This design was run with modified .lib files in place of the original ASAP7 PDK's. Gate delays, capacitances and power were changed (see the excerpt below), so these are not the results of the original ASAP7. The PDK's .lef, .gds and wire RC files are unchanged.

[src/rtl/mem_bus_pkg.sv]
// Shared types and default widths for the two-port memory bus arbiter.
// Optional round-robin tie breaking is selected with ARB_ROUND_ROBIN_EN.
package mem_bus_pkg;

    localparam int DEF_ADDR_W = 32;
    localparam int DEF_DATA_W = 32;

    typedef enum logic [1:0] {
        IDLE = 2'b00,
        WAIT = 2'b11
    } arb_state_t;

    typedef enum logic {
        PORT_INSTR = 1'b0,
        PORT_DATA  = 1'b1
    } port_id_t;

    function automatic port_id_t other_port(input port_id_t p);
        return (p == PORT_DATA) ? PORT_INSTR : PORT_DATA;
    endfunction

endpackage

[src/rtl/mem_bus_arbiter_grant_sel.sv]
// Combinational grant selection between the instruction and data ports.
// With ARB_ROUND_ROBIN_EN ties alternate on last_grant, otherwise data wins.
module arb_grant_sel
    import mem_bus_pkg::*;
(
    input  logic     i_req_i,
    input  logic     d_req_i,
`ifdef ARB_ROUND_ROBIN_EN
    input  port_id_t last_grant_i,
`endif
    output logic     valid_o,
    output port_id_t grant_o
);

    always_comb begin
        valid_o = i_req_i | d_req_i;
        if (i_req_i && d_req_i) begin
`ifdef ARB_ROUND_ROBIN_EN
            grant_o = other_port(last_grant_i);
`else
            grant_o = PORT_DATA;
`endif
        end else if (d_req_i) begin
            grant_o = PORT_DATA;
        end else begin
            grant_o = PORT_INSTR;
        end
    end

endmodule

[src/rtl/mem_bus_arbiter.sv]
// Shares one bus-master bridge between instruction and data ports, one access at a time.
// Define ARB_ROUND_ROBIN_EN for round-robin ties; default is fixed data priority.
module mem_bus_arbiter
    import mem_bus_pkg::*;
#(
    parameter int ADDR_W = DEF_ADDR_W,
    parameter int DATA_W = DEF_DATA_W
) (
    input  logic                clk,
    input  logic                rst,

    input  logic [ADDR_W-1:0]   i_address,
    input  logic [DATA_W-1:0]   i_write_data,
    input  logic [DATA_W/8-1:0] i_byteenable,
    input  logic                i_read,
    input  logic                i_write,
    output logic [DATA_W-1:0]   i_read_data,
    output logic                i_busy,

    input  logic [ADDR_W-1:0]   d_address,
    input  logic [DATA_W-1:0]   d_write_data,
    input  logic [DATA_W/8-1:0] d_byteenable,
    input  logic                d_read,
    input  logic                d_write,
    output logic [DATA_W-1:0]   d_read_data,
    output logic                d_busy,

    output logic [ADDR_W-1:0]   m_address,
    output logic [DATA_W-1:0]   m_write_data,
    output logic [DATA_W/8-1:0] m_byteenable,
    output logic                m_read,
    output logic                m_write,
    input  logic [DATA_W-1:0]   m_read_data,
    input  logic                m_busy
);

    arb_state_t             state_q;
    port_id_t               grant_q;
    logic [ADDR_W-1:0]      addr_q,  addr_d;
    logic [DATA_W-1:0]      wdata_q, wdata_d;
    logic [DATA_W/8-1:0]    be_q,    be_d;
    logic                   rd_q,    rd_d;
    logic                   wr_d;
    logic [DATA_W-1:0]      i_rdata_q, d_rdata_q;

    logic                   i_vld, d_vld;
    logic                   grant_valid;
    port_id_t               grant_sel;
    logic                   complete;

    // Read and write together is not a request at all.
    assign i_vld = i_read ^ i_write;
    assign d_vld = d_read ^ d_write;

`ifdef ARB_ROUND_ROBIN_EN
    port_id_t last_grant_q;
`endif

    arb_grant_sel u_grant_sel (
        .i_req_i      (i_vld),
        .d_req_i      (d_vld),
`ifdef ARB_ROUND_ROBIN_EN
        .last_grant_i (last_grant_q),
`endif
        .valid_o      (grant_valid),
        .grant_o      (grant_sel)
    );

    always_comb begin
        if (grant_sel == PORT_DATA) begin
            addr_d  = d_address;
            wdata_d = d_write_data;
            be_d    = d_byteenable;
            rd_d    = d_read;
            wr_d    = d_write;
        end else begin
            addr_d  = i_address;
            wdata_d = i_write_data;
            be_d    = i_byteenable;
            rd_d    = i_read;
            wr_d    = i_write;
        end
    end

    always_comb begin
        m_address    = '0;
        m_write_data = '0;
        m_byteenable = '0;
        m_read       = 1'b0;
        m_write      = 1'b0;
        i_busy       = i_vld;
        d_busy       = d_vld;
        i_read_data  = i_rdata_q;
        d_read_data  = d_rdata_q;
        complete     = 1'b0;
        // Reset abandons any grant silently: nothing issued, nothing completed.
        if (rst) begin
            i_busy = 1'b0;
            d_busy = 1'b0;
        end else begin
            case (state_q)
                IDLE: begin
                    if (grant_valid) begin
                        m_address    = addr_d;
                        m_write_data = wdata_d;
                        m_byteenable = be_d;
                        m_read       = rd_d;
                        m_write      = wr_d;
                    end
                end
                WAIT: begin
                    m_address    = addr_q;
                    m_write_data = wdata_q;
                    m_byteenable = be_q;
                    complete     = ~m_busy;
                    if (grant_q == PORT_DATA) begin
                        d_busy = d_vld & m_busy;
                        if (complete) d_read_data = m_read_data;
                    end else begin
                        i_busy = i_vld & m_busy;
                        if (complete) i_read_data = m_read_data;
                    end
                end
                default: ;
            endcase
        end
    end

    always_ff @(posedge clk) begin
        if (rst) begin
            state_q   <= IDLE;
            grant_q   <= PORT_INSTR;
            addr_q    <= '0;
            wdata_q   <= '0;
            be_q      <= '0;
            rd_q      <= 1'b0;
            i_rdata_q <= '0;
            d_rdata_q <= '0;
`ifdef ARB_ROUND_ROBIN_EN
            last_grant_q <= PORT_INSTR;
`endif
        end else begin
            case (state_q)
                IDLE: begin
                    if (grant_valid) begin
                        state_q <= WAIT;
                        grant_q <= grant_sel;
                        addr_q  <= addr_d;
                        wdata_q <= wdata_d;
                        be_q    <= be_d;
                        rd_q    <= rd_d;
`ifdef ARB_ROUND_ROBIN_EN
                        last_grant_q <= grant_sel;
`endif
                    end
                end
                WAIT: begin
                    if (complete) begin
                        state_q <= IDLE;
                        if (rd_q) begin
                            if (grant_q == PORT_DATA) d_rdata_q <= m_read_data;
                            else                      i_rdata_q <= m_read_data;
                        end
                    end
                end
                default: state_q <= IDLE;
            endcase
        end
    end

endmodule

[config.mk]
export PLATFORM = asap7
export DESIGN_NAME = mem_bus_arbiter
export DESIGN_NICKNAME = d
export VERILOG_FILES = /design/src/rtl/mem_bus_pkg.sv /design/src/rtl/mem_bus_arbiter_grant_sel.sv /design/src/rtl/mem_bus_arbiter.sv
export SDC_FILE = /design/constraint.sdc
export NUM_CORES = 1
export LEC_CHECK = 0
export BC_NLDM_LIB_FILES = /design/modified/asap7sc7p5t_AO_RVT_FF_nldm_211120.lib /design/modified/asap7sc7p5t_INVBUF_RVT_FF_nldm_220122.lib /design/modified/asap7sc7p5t_OA_RVT_FF_nldm_211120.lib /design/modified/asap7sc7p5t_SIMPLE_RVT_FF_nldm_211120.lib /design/modified/asap7sc7p5t_SEQ_RVT_FF_nldm_220123.lib
export BUFFER_PORTS_ARGS = -buffer_cell BUFx2_ASAP7_75t_R
export CAP_MARGIN = 20
export CORE_MARGIN = 0.75
export CORE_UTILIZATION = 50
export CORNER = BC
export DETAILED_ROUTE_END_ITERATION = 10
export PLACE_DENSITY = 0.8
export SLEW_MARGIN = 20
export SYNTH_ARGS = -nofsm -noshare
export SYNTH_HDL_FRONTEND = slang
export SYNTH_SLANG_ARGS = --single-unit
[constraint.sdc]
# times in ps, capacitances in fF
create_clock -name clk -period 320 [get_ports clk]
set_input_delay 0 -clock clk [delete_from_list [all_inputs] [get_ports clk]]
set_output_delay 0 -clock clk [all_outputs]
set_load 0.5 [all_outputs]
[asap7_excerpts/config.mk]
# Some lines of asap7/config.mk
# A value set with ?= is a default, which the design's own settings replace.
export DONT_USE_CELLS          = *x1p*_ASAP7* *xp*_ASAP7*
export DONT_USE_CELLS          += SDF* ICG*
export IO_PLACER_H             ?= M4
export IO_PLACER_V             ?= M5
export PLACE_DENSITY ?= 0.60
export MIN_ROUTING_LAYER       ?= M2
export MIN_CLK_ROUTING_LAYER   ?= M4
export MAX_ROUTING_LAYER       ?= M7
[asap7_excerpts/tech.lef]
# Some lines of asap7/lef/asap7_tech_1x_201209.lef
LAYER M2
  TYPE ROUTING ;
  DIRECTION HORIZONTAL ;
  WIDTH 0.018 ;
  PITCH 0.045 0.036 ;
END M2
LAYER M3
  TYPE ROUTING ;
  DIRECTION VERTICAL ;
  PITCH 0.036 ;
  WIDTH 0.018 ;
END M3
LAYER M4
  TYPE ROUTING ;
  DIRECTION HORIZONTAL ;
  PITCH 0.048 ;
  WIDTH 0.024 ;
END M4
LAYER M5
  TYPE ROUTING ;
  DIRECTION VERTICAL ;
  PITCH 0.048 ;
  WIDTH 0.024 ;
END M5
LAYER M6
  TYPE ROUTING ;
  DIRECTION HORIZONTAL ;
  PITCH 0.064 ;
  WIDTH 0.032 ;
END M6
LAYER M7
  TYPE ROUTING ;
  DIRECTION VERTICAL ;
  PITCH 0.064 ;
  WIDTH 0.032 ;
  TYPE ROUTING ;
  DIRECTION VERTICAL ;
END M7
# Some lines of asap7/lef/asap7sc7p5t_28_R_1x_220121a.lef
SITE asap7sc7p5t
  CLASS CORE ;
  SIZE 0.054 BY 0.270 ;
END asap7sc7p5t
[asap7_excerpts/setRC.tcl]
# Some lines of asap7/setRC.tcl
# Resistance in kohm and capacitance in fF, per um of wire. Final timing uses extracted values instead.
set_layer_rc -layer M2 -resistance 4.62311E-02 -capacitance 1.84542E-01
set_layer_rc -layer M3 -resistance 3.63251E-02 -capacitance 1.53955E-01
set_layer_rc -layer M4 -resistance 2.03083E-02 -capacitance 1.89434E-01
set_layer_rc -layer M5 -resistance 1.93005E-02 -capacitance 1.71593E-01
set_layer_rc -layer M6 -resistance 1.18619E-02 -capacitance 1.76146E-01
set_layer_rc -layer M7 -resistance 1.25311E-02 -capacitance 1.47030E-01
set_wire_rc -signal -resistance 3.23151E-02 -capacitance 1.73323E-01
set_wire_rc -clock -resistance 5.13971E-02 -capacitance 1.44549E-01
[asap7_excerpts/modified/cells.lib]
/* modified .lib (not the original values) */
/* Excerpt of the modified library that the flow read. It holds, for a selection of cell families,
   the type with the most total area after synthesis (run 1). It also covers part of the worst setup
   path after layout (run 1). Delay tables are given for some arcs of that path, cut to the rows and
   columns near its slews and loads. Of an arc's conditions, only those that set its delay on the
   path are kept. The other tables are samples, cut to their first index points. All files have the
   units and conditions of the first. Other cells, attributes and tables are omitted. */
/* /design/modified/asap7sc7p5t_AO_RVT_FF_nldm_211120.lib (modified) */
library (asap7sc7p5t_AO_RVT_FF_nldm_211120) {
  delay_model : table_lookup;
  capacitive_load_unit (1,ff);
  leakage_power_unit : "1pW";
  time_unit : "1ps";
  voltage_unit : "1V";
  input_threshold_pct_fall : 50;
  input_threshold_pct_rise : 50;
  nom_voltage : 0.77;
  output_threshold_pct_fall : 50;
  output_threshold_pct_rise : 50;
  slew_lower_threshold_pct_fall : 10;
  slew_lower_threshold_pct_rise : 10;
  slew_upper_threshold_pct_fall : 90;
  slew_upper_threshold_pct_rise : 90;
  lu_table_template (delay_template_7x7_x1) {
    variable_1 : input_net_transition;
    variable_2 : total_output_net_capacitance;
  }
  cell (AO21x1_ASAP7_75t_R) {
    area : 0.08748;
    leakage_power () {
      value : 82.8353;
    }
    pin (Y) {
      direction : output;
      function : "(A1 * A2) + (B)";
      max_capacitance : 46.08;
      timing () {
        related_pin : "A1";
        timing_sense : positive_unate;
        timing_type : combinational;
        cell_rise (delay_template_7x7_x1) {
          index_1 ("5, 10, 20");
          index_2 ("0.72, 1.44");
          values ( \
            "14.8897, 17.6365", \
            "15.9499, 18.7012", \
            "17.7052, 20.5068" \
          );
        }
      }
    }
    pin (A1) {
      direction : input;
      capacitance : 0.688209;
    }
    pin (A2) {
      direction : input;
      capacitance : 0.703932;
    }
    pin (B) {
      direction : input;
      capacitance : 0.704254;
    }
  }
}
/* /design/modified/asap7sc7p5t_INVBUF_RVT_FF_nldm_220122.lib (modified) */
library (asap7sc7p5t_INVBUF_RVT_FF_nldm_211120) {
  lu_table_template (delay_template_7x7_x1) {
    variable_1 : input_net_transition;
    variable_2 : total_output_net_capacitance;
  }
  cell (BUFx2_ASAP7_75t_R) {
    area : 0.0729;
    leakage_power () {
      value : 71.3225;
    }
    pin (Y) {
      direction : output;
      function : "A";
      max_capacitance : 92.16;
      timing () {
        related_pin : "A";
        timing_sense : positive_unate;
        timing_type : combinational;
        cell_rise (delay_template_7x7_x1) {
          index_1 ("10, 20");
          index_2 ("1.44, 2.88");
          values ( \
            "15.2375, 17.6828", \
            "18.1342, 20.5642" \
          );
        }
      }
    }
    pin (A) {
      direction : input;
      capacitance : 0.611665;
    }
  }
  cell (INVx1_ASAP7_75t_R) {
    area : 0.04374;
    leakage_power () {
      value : 20.5482;
    }
    pin (Y) {
      direction : output;
      function : "!A";
      max_capacitance : 46.08;
      timing () {
        related_pin : "A";
        timing_sense : negative_unate;
        timing_type : combinational;
        cell_rise (delay_template_7x7_x1) {
          index_1 ("5, 10, 20");
          index_2 ("0.72, 1.44");
          values ( \
            "7.72209, 10.6583", \
            "9.9196, 13.1586", \
            "13.0295, 17.3319" \
          );
        }
      }
    }
    pin (A) {
      direction : input;
      capacitance : 0.724739;
    }
  }
}
/* /design/modified/asap7sc7p5t_OA_RVT_FF_nldm_211120.lib (modified) */
library (asap7sc7p5t_OA_RVT_FF_nldm_211120) {
  lu_table_template (delay_template_7x7_x1) {
    variable_1 : input_net_transition;
    variable_2 : total_output_net_capacitance;
  }
  power_lut_template (power_template_7x7_x1) {
    variable_1 : input_transition_time;
    variable_2 : total_output_net_capacitance;
  }
  cell (OA21x2_ASAP7_75t_R) {
    area : 0.10206;
    pin (Y) {
      direction : output;
      function : "(A1 * B) + (A2 * B)";
      max_capacitance : 92.16;
      timing () {
        related_pin : "B";
        timing_sense : positive_unate;
        timing_type : combinational;
        when : "(A1 * !A2)";
        cell_rise (delay_template_7x7_x1) {
          index_1 ("20, 40, 80");
          index_2 ("1.44, 2.88");
          values ( \
            "24.4218, 27.7057", \
            "28.0098, 31.3794", \
            "33.1738, 36.6112" \
          );
        }
      }
    }
    pin (A1) {
      direction : input;
      capacitance : 0.748212;
    }
    pin (A2) {
      direction : input;
      capacitance : 0.784673;
    }
    pin (B) {
      direction : input;
      capacitance : 0.769948;
    }
  }
  cell (OAI21x1_ASAP7_75t_R) {
    area : 0.11664;
    leakage_power () {
      value : 58.6077;
    }
    pin (Y) {
      direction : output;
      function : "(!A1 * !A2) + (!B)";
      max_capacitance : 46.08;
      internal_power () {
        related_pin : "B";
        when : "(!A1 * A2)";
        rise_power (power_template_7x7_x1) {
          index_1 ("5, 10");
          index_2 ("0.72, 1.44, 2.88");
          values ( \
            "0.412465, 0.42044, 0.431532", \
            "0.402909, 0.407722, 0.417891" \
          );
        }
      }
    }
    pin (A1) {
      direction : input;
      capacitance : 1.49944;
    }
    pin (A2) {
      direction : input;
      capacitance : 1.30549;
    }
    pin (B) {
      direction : input;
      capacitance : 1.66846;
    }
  }
}
/* /design/modified/asap7sc7p5t_SIMPLE_RVT_FF_nldm_211120.lib (modified) */
library (asap7sc7p5t_SIMPLE_RVT_FF_nldm_250407) {
  lu_table_template (delay_template_7x7) {
    variable_1 : input_net_transition;
    variable_2 : total_output_net_capacitance;
  }
  power_lut_template (power_template_7x7) {
    variable_1 : input_transition_time;
    variable_2 : total_output_net_capacitance;
  }
  cell (AND2x2_ASAP7_75t_R) {
    area : 0.08748;
    cell_leakage_power : 94.1312;
    leakage_power () {
      value : 94.1312;
    }
    pin (Y) {
      direction : output;
      function : "(A * B)";
      max_capacitance : 92.16;
      timing () {
        related_pin : "A";
        timing_sense : positive_unate;
        timing_type : combinational;
        cell_rise (delay_template_7x7) {
          index_1 ("5, 10");
          index_2 ("1.44, 2.88");
          values ( \
            "13.9268, 16.3115", \
            "14.8564, 17.2388" \
          );
        }
      }
    }
    pin (A) {
      direction : input;
      capacitance : 0.723875;
    }
    pin (B) {
      direction : input;
      capacitance : 0.738574;
    }
  }
  cell (MAJx2_ASAP7_75t_R) {
    area : 0.13122;
    cell_leakage_power : 84.7251;
    leakage_power () {
      value : 84.7251;
    }
    pin (Y) {
      direction : output;
      function : "(A * B) + (A * C) + (B * C)";
      max_capacitance : 92.16;
      timing () {
        related_pin : "A";
        timing_sense : positive_unate;
        timing_type : combinational;
        cell_rise (delay_template_7x7) {
          index_1 ("5, 10");
          index_2 ("1.44, 2.88");
          values ( \
            "18.0855, 20.8835", \
            "19.6573, 22.451" \
          );
        }
      }
    }
    pin (A) {
      direction : input;
      capacitance : 0.567677;
    }
    pin (B) {
      direction : input;
      capacitance : 1.0756;
    }
    pin (C) {
      direction : input;
      capacitance : 0.926272;
    }
  }
  cell (NAND2x1_ASAP7_75t_R) {
    area : 0.08748;
    cell_leakage_power : 43.0835;
    leakage_power () {
      value : 43.0835;
    }
    pin (Y) {
      direction : output;
      function : "(!A) + (!B)";
      max_capacitance : 46.08;
      timing () {
        related_pin : "B";
        timing_sense : negative_unate;
        timing_type : combinational;
        cell_rise (delay_template_7x7) {
          index_1 ("20, 40, 80, 160");
          index_2 ("1.44, 2.88");
          values ( \
            "18.4896, 24.8613", \
            "24.4656, 32.8304", \
            "33.2196, 44.1852", \
            "46.157, 60.7605" \
          );
        }
      }
      internal_power () {
        related_pin : "B";
        rise_power (power_template_7x7) {
          index_1 ("5, 10");
          index_2 ("0.72, 1.44");
          values ( \
            "0.240863, 0.263341", \
            "0.219681, 0.239183" \
          );
        }
      }
    }
    pin (A) {
      direction : input;
      capacitance : 1.04661;
    }
    pin (B) {
      direction : input;
      capacitance : 1.04813;
    }
  }
  cell (NOR2x1_ASAP7_75t_R) {
    area : 0.08748;
    cell_leakage_power : 26.6063;
    leakage_power () {
      value : 26.6063;
    }
    pin (Y) {
      direction : output;
      function : "(!A * !B)";
      max_capacitance : 46.08;
      timing () {
        related_pin : "A";
        timing_sense : negative_unate;
        timing_type : combinational;
        cell_rise (delay_template_7x7) {
          index_1 ("5, 10");
          index_2 ("0.72, 1.44, 2.88");
          values ( \
            "10.7085, 13.6899, 19.5212", \
            "12.632, 15.7086, 21.569" \
          );
        }
      }
    }
    pin (A) {
      direction : input;
      capacitance : 1.27464;
    }
    pin (B) {
      direction : input;
      capacitance : 1.2919;
    }
  }
  cell (OR3x1_ASAP7_75t_R) {
    area : 0.08748;
    cell_leakage_power : 49.5086;
    leakage_power () {
      value : 49.5086;
    }
    pin (Y) {
      direction : output;
      function : "(A) + (B) + (C)";
      max_capacitance : 46.08;
    }
    pin (A) {
      direction : input;
      capacitance : 0.732138;
    }
    pin (B) {
      direction : input;
      capacitance : 0.686769;
    }
    pin (C) {
      direction : input;
      capacitance : 0.72382;
    }
  }
  cell (OR4x2_ASAP7_75t_R) {
    area : 0.11664;
    pin (Y) {
      direction : output;
      function : "(A) + (B) + (C) + (D)";
      max_capacitance : 92.16;
      timing () {
        related_pin : "C";
        timing_sense : positive_unate;
        timing_type : combinational;
        cell_fall (delay_template_7x7) {
          index_1 ("20, 40, 80");
          index_2 ("1.44, 2.88, 5.76");
          values ( \
            "51.6712, 56.6815, 64.7063", \
            "56.8381, 61.8584, 69.8962", \
            "65.0106, 70.2132, 78.53" \
          );
        }
      }
    }
    pin (A) {
      direction : input;
      capacitance : 0.735787;
    }
    pin (B) {
      direction : input;
      capacitance : 0.687646;
    }
    pin (C) {
      direction : input;
      capacitance : 0.685085;
    }
    pin (D) {
      direction : input;
      capacitance : 0.705281;
    }
  }
  cell (XNOR2x2_ASAP7_75t_R) {
    area : 0.16038;
    cell_leakage_power : 163.627;
    leakage_power () {
      value : 163.627;
    }
    pin (Y) {
      direction : output;
      function : "(A * B) + (!A * !B)";
      max_capacitance : 92.16;
      timing () {
        related_pin : "A";
        timing_sense : non_unate;
        timing_type : combinational;
        cell_rise (delay_template_7x7) {
          index_1 ("5, 10, 20");
          index_2 ("1.44, 2.88");
          values ( \
            "22.3941, 24.8429", \
            "23.642, 26.0966", \
            "25.8259, 28.2774" \
          );
        }
      }
    }
    pin (A) {
      direction : input;
      capacitance : 1.07142;
    }
    pin (B) {
      direction : input;
      capacitance : 1.0042;
    }
  }
}
/* /design/modified/asap7sc7p5t_SEQ_RVT_FF_nldm_220123.lib (modified) */
library (asap7sc7p5t_SEQ_RVT_FF_nldm_220123) {
  lu_table_template (delay_template_7x7) {
    variable_1 : input_net_transition;
    variable_2 : total_output_net_capacitance;
  }
  power_lut_template (passive_power_template_7x1) {
    variable_1 : input_transition_time;
  }
  cell (DFFHQNx1_ASAP7_75t_R) {
    area : 0.2916;
    leakage_power () {
      value : 97.9537;
    }
    pin (QN) {
      direction : output;
      function : "IQN";
      max_capacitance : 46.08;
      timing () {
        related_pin : "CLK";
        timing_sense : non_unate;
        timing_type : rising_edge;
        cell_fall (delay_template_7x7) {
          index_1 ("10, 20, 40");
          index_2 ("2.88, 5.76, 11.52");
          values ( \
            "40.5093, 48.8368, 62.7139", \
            "43.0566, 51.3868, 65.2924", \
            "46.7413, 55.0713, 68.9671" \
          );
        }
      }
    }
    pin (CLK) {
      direction : input;
      capacitance : 0.464589;
      internal_power () {
        when : "(!D * !QN)";
        fall_power (passive_power_template_7x1) {
          index_1 ("5, 10, 20");
          values ( \
            "0.627747, 0.62268, 0.61817" \
          );
        }
      }
    }
    pin (D) {
      direction : input;
      capacitance : 0.553001;
    }
    ff (IQN,IQNN) {
      clocked_on : "CLK";
      next_state : "!D";
    }
  }
}
The following results are with the modified .lib, not the original.
Word-level counts from Yosys, hierarchy flattened
Cells that the tools add are included.
Widths: inputs -> output; s select.
{"block": "totals", "word_cells": 65, "out_inout_bits": 136, "reg_bits": 136}
{"block": "op_classes", "n_mux": 41, "n_eq_ne": 3, "bitwise": 7, "reduce_logical": 6}
{"op": "$mux 32", "n": 14}
{"op": "$pmux 32 s2", "n": 2}
{"op": "$mux 1", "n": 18}
{"op": "$mux 4", "n": 3}
{"op": "$pmux 4 s2", "n": 1}
{"op": "$reduce_and 4->1", "n": 2}
{"op": "$mux 2", "n": 2}
{"op": "$ne 2x2->1 const B", "n": 2}
{"op": "$pmux 2 s2", "n": 1}
{"op": "$reduce_and 2->1", "n": 2}
{"op": "$and 1x1->1", "n": 2}
{"op": "$eq 2x2->1 const B", "n": 1}
{"op": "$logic_not 2->1", "n": 1}
{"op": "$not 1->1", "n": 2}
{"op": "$xor 1x1->1", "n": 2}
{"op": "$logic_and 1x1->1", "n": 1}
{"op": "$or 1x1->1", "n": 1}

Longest topological paths before layout
Gate-level depths: netlist (run 1).
{"block": "depth", "ltp_word": 7, "depth_mapped": 7, "mapped_depth_nobuf": 4}

By module
Synthesis (run 1) repeated with hierarchy kept, for this count alone.
{"block": "hier_totals", "hier_cells": 860, "area_unflattened_um2": 105.180}
{"mod": "mem_bus_arbiter", "n_inst": 1, "area_per_inst_um2": 104.932, "seq_area_each_um2": 39.366, "cells_per_inst": 858}
{"mod": "arb_grant_sel", "n_inst": 1, "area_per_inst_um2": 0.248, "seq_area_each_um2": 0.000, "cells_per_inst": 2}

Worst setup path after synthesis (run 1)
OpenSTA, ideal clock, no wires.
{"block": "synth_path", "kind": "flip-flop to flip-flop", "startpoint": "reg grant_q", "endpoint": "reg i_rdata_q[10]", "synth_period_minus_slack_ps": 209.9, "setup_ps": 12.8, "slack_ps": 110.1, "path_stages_with_launch": 7, "arrival_ps": 197.1, "path_cell_list": "DFFHQNx1 > INVx1 > OR4x1 > OR2x2 > BUFx2 > BUFx3 > OAI21x1"}
{"block": "synth_between", "elab_chain_len": 2}
{"item": "start, declared", "line": "mem_bus_arbiter.sv:38", "text": "port_id_t grant_q;"}
{"item": "start signal, assigned", "line": "mem_bus_arbiter.sv:147", "text": "grant_q <= grant_sel;"}
{"item": "$not 1->1 (no source line)"}
{"item": "$reduce_and 4->1 (no source line)"}
{"item": "end signal, assigned", "line": "mem_bus_arbiter.sv:162", "text": "else i_rdata_q <= m_read_data;"}
{"item": "end, declared", "line": "mem_bus_arbiter.sv:44", "text": "logic [DATA_W-1:0] i_rdata_q, d_rdata_q;"}
No other way between the ends.
A chain may end at the register's enable or synchronous reset.

Final worst setup path (run 1)
{"block": "layout_path", "startpoint": "reg state_q[0]", "endpoint": "out d_read_data[0]"}
{"block": "layout_between", "elab_chain_len": 3}
{"item": "start, declared", "line": "mem_bus_arbiter.sv:37", "text": "arb_state_t state_q;"}
{"item": "start signal, assigned", "line": "mem_bus_arbiter.sv:131", "text": "state_q <= IDLE;"}
{"item": "start signal, assigned", "line": "mem_bus_arbiter.sv:146", "text": "state_q <= WAIT;"}
{"item": "start signal, assigned", "line": "mem_bus_arbiter.sv:159", "text": "state_q <= IDLE;"}
{"item": "$eq 2x2->1", "line": "mem_bus_arbiter.sv:101", "text": "case (state_q)"}
{"item": "$mux 32", "line": "mem_bus_arbiter.sv:101"}
{"item": "$mux 32", "line": "mem_bus_arbiter.sv:97", "text": "if (rst) begin"}
{"item": "end, declared", "line": "mem_bus_arbiter.sv:25", "text": "output logic [DATA_W-1:0] d_read_data,"}
No other way between the ends.

Use of the excerpt's cells after synthesis (run 1)
{"lib_cell": "DFFHQNx1", "n": 135, "area_um2": 39.366}
{"lib_cell": "OAI21x1", "n": 168, "area_um2": 19.596}
{"lib_cell": "NAND2x1", "n": 200, "area_um2": 17.496}
{"lib_cell": "AO21x1", "n": 101, "area_um2": 8.835}
{"lib_cell": "OA21x2", "n": 64, "area_um2": 6.532}
{"lib_cell": "BUFx2", "n": 64, "area_um2": 4.666}
{"lib_cell": "INVx1", "n": 71, "area_um2": 3.106}
{"lib_cell": "OR3x1", "n": 33, "area_um2": 2.887}
{"lib_cell": "NOR2x1", "n": 4, "area_um2": 0.350}
{"lib_cell": "XNOR2x2", "n": 2, "area_um2": 0.321}
{"lib_cell": "MAJx2", "n": 2, "area_um2": 0.262}
{"lib_cell": "AND2x2", "n": 2, "area_um2": 0.175}
{"lib_cell": "other types (14)", "n": 58, "area_um2": 6.619}
{"lib_cell": "total", "n": 904, "area_um2": 110.210}

Worst setup path after layout (run 1), arc by arc
Loads are pin plus wire capacitance. Wire resistance can move a delay away from a plain table lookup.
{"block": "layout_launch", "kind": "flip-flop to output port", "launch_clk_at_ps": 69.4}
{"lib_cell": "DFFHQNx1", "arc": "CLK to QN", "edges": "rise to fall", "input_wire_delay_ps": 0.0, "input_slew_ps": 13.0, "fanout": 7, "load_fF": 6.14, "cell_delay_ps": 50.3, "out_arrival_ps": 119.8}
{"lib_cell": "OR4x2", "arc": "C to Y", "edges": "fall to fall", "input_wire_delay_ps": 0.5, "input_slew_ps": 38.8, "fanout": 3, "load_fF": 4.52, "cell_delay_ps": 65.9, "out_arrival_ps": 186.2}
{"lib_cell": "BUFx3", "arc": "A to Y", "edges": "fall to fall", "input_wire_delay_ps": 0.6, "input_slew_ps": 32.5, "fanout": 36, "load_fF": 36.53, "cell_delay_ps": 49.1, "out_arrival_ps": 235.9}
{"lib_cell": "NAND2x1", "arc": "B to Y", "edges": "fall to rise", "input_wire_delay_ps": 3.6, "input_slew_ps": 74.0, "fanout": 1, "load_fF": 1.48, "cell_delay_ps": 32.2, "out_arrival_ps": 271.7}
{"lib_cell": "OA21x2", "arc": "B to Y", "edges": "rise to rise", "input_wire_delay_ps": 0.3, "input_slew_ps": 36.4, "fanout": 1, "load_fF": 0.69, "cell_delay_ps": 25.6, "out_arrival_ps": 297.6}
{"lib_cell": "BUFx2", "arc": "A to Y", "edges": "rise to rise", "input_wire_delay_ps": 0.1, "input_slew_ps": 11.1, "fanout": 1, "load_fF": 0.72, "cell_delay_ps": 14.3, "out_arrival_ps": 311.9}
{"block": "layout_capture", "arrival_ps": 312.0, "required_time_ps": 320.0, "slack_ps": 8.0}

The following results are with the modified .lib, not the original.
==> results of run 1 <==
## cell usage after synthesis, drive strengths merged (2+ instances only)
cell type  instances
AND2               2
AND3               2
AO21             102
AOI211             2
BUF               76
DFFHQN           135
INV               71
MAJ                2
NAND2            201
NOR2               4
OA21              64
OA211             32
OAI21            168
OR2                2
OR3               33
OR4                2
XNOR2              2
## final timing paths
kind | end | slack [ps] | from
min | addr_q[14] | 1 | d_address[14]
min reg2reg | addr_q[13] | 52 | addr_q[13]
max | d_read_data[0] | 8 | state_q[0]
max reg2reg | addr_q[4] | 14 | state_q[0]
## cell families (layout without fill, tap and decap cells)
group | after synthesis | after routing
AO/OA/AOI/OAI | 370 | 370
XOR/XNOR | 3 | 3
adder cells (fa/ha/maj) | 2 | 2
buffers and inverters | 147 | 953
AND/OR/NAND/NOR | 247 | 247
flip-flops | 135 | 135
## sequential cells by signal, summed over array words and instances, names as in the netlist
name and count:
addr_q 32, be_q 4, d_rdata_q 32, grant_q 1, i_rdata_q 32, rd_q 1, state_q 1, wdata_q 32
## per-stage QoR
| step | setup WS (ps) | instance area [µm²] |
|---|---|---|
| floorplan | 110.1 | 110.2 |
| finish | 8.025 | 176.5 |
| CTS | 4.805 | 157.0 |
| global route | 2.279 | 176.5 |
| global placement | 56.29 | 132.2 |
| detailed placement | 53.90 | 132.2 |
## area by class of cell
class / count / area (µm²)
tap: 108 / 3.149
fill: 762 / 39.26
inverter: 71 / 3.120
timing repair buffer: 850 / 62.91
sequential: 135 / 39.37
clock buffer: 20 / 4.418
clock inverter: 12 / 0.9040
multi-input combinational: 622 / 62.59
## power by group through the flow
stage	clock network, mW	registers (mW)	logic, mW
6_report	0.544	0.652	0.503
5_1_grt	0.561	0.653	0.519
4_1_cts	0.538	0.649	0.406
3_5_place_dp	0	0.665	0.352
3_3_place_gp	0	0.664	0.349
2_1_floorplan	0	0.661	0.242
## critical path, delay by kind of cell, from the launching register on
family,cells,cell delay (ps)
DFF,1,50
AOI/OAI and AO/OA,1,26
buffers and inverters,2,63
and+or+nand+nor,2,98
## routing by layer
layer | routed length [µm] | up-vias
M7 | 0 | -
M6 | 0 | 0
M5 | 320 | 0
M4 | 526 | 305
M3 | 2146 | 1145
M2 | 1107 | 6337
M1 | - | 4612
## placed cells by master, fill, tap and decap left out
| master | instances |
|---|---|
| AND2x2 | 2 |
| XOR2x2 | 1 |
| BUFx16f | 1 |
| AO32x1 | 1 |
| INVx5 | 3 |
| NAND2x2 | 10 |
| XNOR2x2 | 2 |
| BUFx2 | 827 |
| OR2x4 | 1 |
| BUFx8 | 2 |
| NAND2x1 | 191 |
| INVx3 | 5 |
| NOR2x2 | 1 |
| OR3x1 | 33 |
| DFFHQNx1 | 135 |
| AOI211x1 | 2 |
| INVx2 | 5 |
| AO21x1 | 101 |
| AND4x1 | 1 |
| OA211x2 | 32 |
| AO211x2 | 1 |
| BUFx24 | 2 |
| INVx1 | 70 |
| MAJx2 | 2 |
| AO21x2 | 1 |
| OA21x2 | 64 |
| OR4x2 | 2 |
| OR2x2 | 1 |
| BUFx6f | 5 |
| BUFx4 | 1 |
| NOR2x1 | 3 |
| BUFx3 | 16 |
| OAI21x1 | 168 |
| BUFx10 | 16 |
| AND3x1 | 2 |
## what timing repair did
item / CTS / global route
endpoints found under the setup margin: 25 / 20
hold buffers: 264 / 253
gates cloned: 0 / 1
hold endpoints to repair: 134 / 58
resized for setup: 0 / 15
pin swaps: 1 / 2
setup buffers: 2 / 1
==> impl_metrics.toml, run 1 <==
[status]
status = "completed"

[die]
die_h_um = 16.35
fp.dieW_um = 16.35
core_um2 = 215.7
io_pins = 311
dieArea_um2 = 267.2
rows = 54
start_util_pct = 51.09

[synth]
ys.flop_type = "DFFHQNx1"
synth-simple-area-share_pct = 19.70
synthAdderAreaFrac_pct = 0.2381
ys_async_sr_fraction_pct = 0
synth_compound_area_share_pct = 35.84
ys_types = 26
ys_top_cells_by_area = "DFFHQNx1 (36%), OAI21x1 (18%), NAND2x1 (16%)"
synth-seq-cells = 135
synth_top_area_share_pct = 35.72
synth.largest_area_cell = "DFFHQNx1"
synth.cell_area_um2 = 110.2
syn_inst = 904
postSynthAreaPerCell_um2 = 0.1219
synth_warnings = 1
yosysSeqAreaShare_pct = 35.72
synth_comb_area_leader = "compound AO/OA/AOI/OAI gates"
synthesis.nets = 1079
synth_xor_area_share_pct = 0.4366

[power]
vdd_ir_drop_max_v = 0.004046
fin_total_pwr_mw = 1.699
power.density_mw_per_mm2 = 9628
clkPwrFrac_pct = 32.0
p_int_mw = 1.079
seq_power_share_pct = 38.4
p_sw_share_pct = 36.46
comb_power_share_pct = 29.6
cellLeakagePower_nw = 86.79
p_sw_mw = 0.6195

[timing]
worst_slew_pin_slew_ps = 267.2
finalSetupViolations = 0
slew_headroom_pct = 16.50
finalHoldViolCount = 0
fmax_mhz = 3205
min_period_ps = 312.0
fin_tns_setup_ps = 0
finalClockSkew_ps = 6.856
finalCritPeriodShare_pct = 97.49
maxSlewViolCount = 0
holdWs_ps = 1.224
rsz0062_at_grt = "no"

[place]
gp_congestion = 0.5496
dpl.cell_count = 1265
place_hpwl_mm = 1.964
io_buffers = 310

[cells_and_area]
drive_above_1_share_pct = 58.65
layoutNonFillerInstCount = 1818
area.growth.synth_to_final_pct = 60.11
antenna_cells = 0
final_util_pct = 81.80
nNetsFinal = 1872

[grt]
grt_overflow = 0
grt_use_m2_pct = 27.54
top_usage_layer = "M3"
grt_use_total_pct = 14.20
first_global_vias = 10334
grt_max_degree = 69
grt_first_pass_wirelength_mm = 4.908
grtUsagem3_pct = 29.80
grt_util_m4_pct = 6.936

[run]
cap_violations = 0

[hold_path]
holdPathStages = 6
min_path_type = "in2reg"

[critical_path]
worst_setup_path_end_kind = "output port"
cp-start-kind = "flop"
crit_type = "reg2out"
cp_max_fo = 36
reg2reg_depth = 6
critPathMaxStageDelay_ps = 66
slowest_stage = "OR4x2"
crit_arrival_ps = 312
critical_path.cell_chain = "OR4x2 > BUFx3 > NAND2x1 > OA21x2 > BUFx2"
cp.required_ps = 320

[detailed_routing]
drc_errors = 0
antenna_left = 0
first_pass_iters = 3
routed_wl_mm = 4.101
num_vias = 12399
dr.first_iter.drc_count = 171
vias_per_cell = 6.820
routedWlPerCell_um = 2.256

[clock_tree]
cts.sinks = 135
cts-buffers-inserted = 17
cts_tree = "done"
h-tree-depth = 4
cts_root_buf = "BUFx4"
clockBufferDepth = 2
clkSlewWorstSetupHoldPaths_ps = 14
insertion_delay_ps = 69
No activity file was read; power rests on OpenSTA's default activity.
==> run 2, diff against run 1 <==
CORE_UTILIZATION = 47   (was 50)
PLACE_DENSITY = 0.76   (was 0.8)
The following results are with the modified .lib, not the original.
==> impl_metrics.toml, run 2 (synthesis results as in run 1) <==
[status]
status = "completed"

[timing]
fin_tns_setup_ps = 0
finalHoldViolCount = 0
slew_headroom_pct = 44.54
worst_slew_pin_slew_ps = 177.5
finalClockSkew_ps = 3.217
min_period_ps = 315.7
finalSetupViolations = 0
finalCritPeriodShare_pct = 98.66
maxSlewViolCount = 0
fmax_mhz = 3167

[grt]
grt_use_m2_pct = 24.51
grt_first_pass_wirelength_mm = 4.605
grt_max_degree = 57
grtUsagem3_pct = 26.10
grt_overflow = 0
first_global_vias = 10051
top_usage_layer = "M3"
grt_util_m4_pct = 5.902
grt_use_total_pct = 12.49

[cells_and_area]
ff_latch_area_um2 = 39.37
multiInputGateArea_um2 = 62.36
area.growth.synth_to_final_pct = 58.86
mostFrequentLayoutCell = "BUFx2"
nNetsFinal = 1844
fillers = 952
layout.cells.most_common_list = "BUFx2 (788), NAND2x1 (199), OAI21x1 (168), DFFHQNx1 (135), AO21x1 (101)"
antenna_cells = 0
fin_area_um2 = 175.1
drive_above_1_share_pct = 57.43

[die]
rows = 56
start_util_pct = 47.70
die_h_um = 16.81
io_pins = 311
core_um2 = 231.1
dieArea_um2 = 282.7
fp.dieW_um = 16.81

[critical_path]
slowest_stage = "OR4x2"
cp.depth = 6
cp-start-kind = "flop"
worst_setup_path_end_kind = "output port"
critical_path.top_delay_family = "simple AND/OR/NAND/NOR gates"
crit_arrival_ps = 316
r2r-start = "state_q[0]"
critical_path.cell_chain = "INVx1 > OR4x2 > BUFx4 > NAND2x1 > OA21x2 > BUFx2"
crit_path_start = "grant_q"
reg2reg_depth = 6
cp.required_ps = 320
endpoint = "i_read_data[8]"
cp_max_fo = 32
crit_type = "reg2out"
crit_buf_inv = 3
r2r-end = "be_q[3]"
r2r_slack_ps = 55
critPathMaxStageDelay_ps = 57

[clock_tree]
clkSlewWorstSetupHoldPaths_ps = 13
insertion_delay_ps = 66
cts.sinks = 135
cts-buffers-inserted = 17
h-tree-depth = 4
clockBufferDepth = 2
cts_root_buf = "BUFx4"
cts_tree = "done"

[run]
cap_violations = 0

[power]
cellLeakagePower_nw = 86.46
power.density_mw_per_mm2 = 9853
vdd_ir_drop_max_v = 0.004517
fin_total_pwr_mw = 1.725

[hold_path]
min_path_type = "in2reg"

[detailed_routing]
routed_wl_mm = 3.551
num_vias = 11625
drc_errors = 0
vias_per_cell = 6.480
routedWlPerCell_um = 1.979
first_pass_iters = 4
dr.first_iter.drc_count = 200
antenna_left = 0

[place]
gp_congestion = 0.5667
place_hpwl_mm = 1.977
placed_area_um2 = 133.5
io_buffers = 310
-- run 2: final cells by class --
class                   instances  share of cell area [%]
multi-input cells             623                   35.62
clock inverters                 9                  0.4164
well taps                     112                   1.865
flip-flops and latches        135                   22.48
repair buffers                821                   34.84
clock buffers                  23                   3.006
inverters                      71                   1.774
-- run 2: layer usage --
layer | wire [µm] | vias up
M1 | - | 4559
M2 | 1076 | 5973
M3 | 1868 | 884
M4 | 433 | 207
M5 | 173 | 2
M6 | 0 | 0
M7 | 0 | -
-- run 2: worst min-delay path by stage --
stage,start,end,cells after the start,slack [ps]
floorplan,m_read_data[0],d_rdata_q[0],1,7
global placement,m_read_data[4],d_rdata_q[4],2,25
finish,i_write_data[2],wdata_q[2],6,1
CTS,i_write_data[8],wdata_q[8],4,-26
detailed placement,m_read_data[4],d_rdata_q[4],2,25
global route,d_address[18],addr_q[18],6,0.7
-- run 2: worst reg2reg max path, stage by stage, from the launching register on --
cell	delay, ps
DFFHQNx1	51
INVx1	35
AO21x2	39
NAND2x2	42
BUFx3	52
OAI21x1	24
BUFx2	19
-- run 2: repair_timing --
| item | in CTS | in global routing |
|---|---|---|
| setup buffers | 0 | 6 |
| endpoints found under the hold margin | 134 | 59 |
| hold buffers | 264 | 212 |
| setup endpoints to repair | 0 | 25 |
| gates resized for setup | 0 | 4 |
-- run 2: power breakdown --
group | internal (mW) | switching, mW
clock | 0.314 | 0.277
sequential | 0.602 | 0.0474
combinational | 0.204 | 0.280
-- run 2: stage by stage --
step	setup WS (ps)	hold slack, ps	cells	utilization (%)
finish	4.286	1.096	1794	75.77
global route	-5.087	0.7149	1794	75.77
CTS	7.805	-26.04	1575	68.68
detailed placement	74.12	25.13	1279	57.76
global placement	76.22	24.89	1279	57.76
floorplan	110.1	6.528	904	-
==> run 3, diff against run 2 <==
PLACE_DENSITY = 0.79   (was 0.76)
clock period = 265 ps   (was 320 ps; I/O delays follow)
The following results are with the modified .lib, not the original.
==> impl_metrics.toml, run 3 (synthesis results as in run 1) <==
[cells_and_area]
layout.cells.most_common_list = "BUFx2 (718), OAI21x1 (168), NAND2x1 (152), DFFHQNx1 (135), BUFx3 (118)"
mostFrequentLayoutCell = "BUFx2"
drive_above_1_share_pct = 65.40
nNetsFinal = 1893
layoutNonFillerInstCount = 1843
area.growth.synth_to_final_pct = 70.10
antenna_cells = 0
final_util_pct = 81.13
fillers = 779

[timing]
finalHoldViolCount = 0
maxSlewViolCount = 0
finalClockSkew_ps = 4.346
finalCritPeriodShare_pct = 103.2
final.setup.worst_slack_ps = -8.413
holdWs_ps = 0.05987
slew_headroom_pct = 71.16
fmax_mhz = 3657
rsz0062_at_grt = "yes"
worst_slew_pin_slew_ps = 92.28
min_period_ps = 273.4
finalSetupViolations = 60

[clock_tree]
cts_tree = "done"
clockBufferDepth = 2
cts_root_buf = "BUFx4"
cts.sinks = 135
insertion_delay_ps = 67
clkSlewWorstSetupHoldPaths_ps = 14
h-tree-depth = 4
cts-buffers-inserted = 17

[run]
cap_violations = 0

[critical_path]
critPathMaxStageDelay_ps = 49
slowest_stage = "OR4x2"
cp_max_fo = 11
crit_type = "reg2out"
cp-start-kind = "flop"
crit_top_cell = "BUFx2"
worst_setup_path_end_kind = "output port"
crit_arrival_ps = 273
critical_path.cell_chain = "BUFx3 > OR4x2 > BUFx2 > BUFx12f > NAND2x1 > OA21x2 > BUFx2"
cp.required_ps = 265
r2r_slack_ps = 3
r2r-end = "d_rdata_q[10]"
r2r-start = "grant_q"
reg2reg_depth = 9

[hold_path]
min-delay-start = "d_write_data[25]"
hold_path_end = "wdata_q[25]"
min_path_type = "in2reg"
holdPathStages = 6

[place]
place_hpwl_mm = 2.012
gp_congestion = 0.5457
io_buffers = 310
dpl.cell_count = 1287
pre_cts_ws_ps = 36.92

[grt]
grt_max_degree = 36
grt_use_total_pct = 13.31
first_global_vias = 10467
grt_first_pass_wirelength_mm = 4.924
grt_overflow = 0

[die]
die_h_um = 16.81
rows = 56
core_um2 = 231.1
io_pins = 311
start_util_pct = 47.70
fp.dieW_um = 16.81
dieArea_um2 = 282.7

[detailed_routing]
routed_wl_mm = 4.078
num_vias = 12391
routedWlPerCell_um = 2.213
drc_errors = 0
wl_m2_mm = 1.152
wl_m4_um = 531
vias_per_cell = 6.723
wl_m3_mm = 2.208
first_pass_iters = 5
dr.first_iter.drc_count = 206
antenna_left = 0

[status]
status = "finished, violations left"
violations = "setup timing"

[power]
vdd_ir_drop_max_v = 0.005599
cellLeakagePower_nw = 103.1
fin_total_pwr_mw = 2.180
power.density_mw_per_mm2 = 11630
## run 3: cell count changes in the layout (fill, tap and decap cells not counted), moves of 15 or more
| cell | delta |
|---|---|
| AO21x1 | -68 |
| AO21x2 | +68 |
| BUFx12f | +15 |
| BUFx2 | -70 |
| BUFx3 | +95 |
| NAND2x1 | -47 |
| NAND2x2 | +47 |
## run 3: layer usage
metal | part of all wire, % | vias to the layer above | GRT usage (%)
M5 | 4.6 | 2 | 3.317
M7 | 0 | - | 0
M4 | 13 | 209 | 6.307
M6 | 0 | 2 | 0
M3 | 54 | 1094 | 28.23
M1 | - | 4654 | -
M2 | 28 | 6430 | 26.87
## run 3: stage by stage
stage / TNS, ps / area, µm²
final: -205.2 / 187.5
after global routing: -758.7 / 187.5
after CTS: -163.6 / 164.5
after detailed placement: 0 / 134.3
after global placement: 0 / 134.3
after floorplan: 0 / 110.2
## run 3: worst max-delay path: cells and delay by family (launching register included)
| family | cells | cell delay (ps) |
|---|---|---|
| DFF | 1 | 39 |
| AOI/OAI and AO/OA | 1 | 24 |
| and+or+nand+nor | 2 | 62 |
| buffers and inverters | 4 | 80 |
## run 3: timing repair
| action | in CTS | in global routing |
|---|---|---|
| hold buffers | 268 | 208 |
| cloned | 6 | 7 |
| resized for setup | 110 | 139 |
| setup endpoints to repair | 127 | 119 |
| endpoints found under the hold margin | 134 | 56 |
| setup buffers | 13 | 24 |
| pin swaps | 4 | 8 |
## run 3: layout make-up
type	count	area [µm²]	share of cell area, %
clock buffers	24	5.803	3.095
multi-input cells	622	65.86	35.13
clock inverters	8	0.5978	0.3189
flip-flops and latches	135	39.37	21.00
inverters	71	3.149	1.680
repair buffers	871	69.43	37.04
well taps	112	3.266	1.742
## run 3: power by group
part	internal [mW]	leakage [nW]	switching (mW)	total (mW)
registers	0.727	14.3	0.0590	0.786
logic	0.280	83.8	0.363	0.643
clock network	0.418	4.92	0.333	0.750
## run 3: how the worst max path moves through the flow
stage,start,end,slack [ps],depth (start not counted)
after floorplan,grant_q,i_rdata_q[10],55,6
after global routing,grant_q,d_read_data[2],-16,7
after global placement,grant_q,d_rdata_q[30],40,4
after detailed placement,grant_q,d_rdata_q[30],37,4
after CTS,grant_q,d_read_data[13],-9,7
final,grant_q,d_read_data[0],-8,7
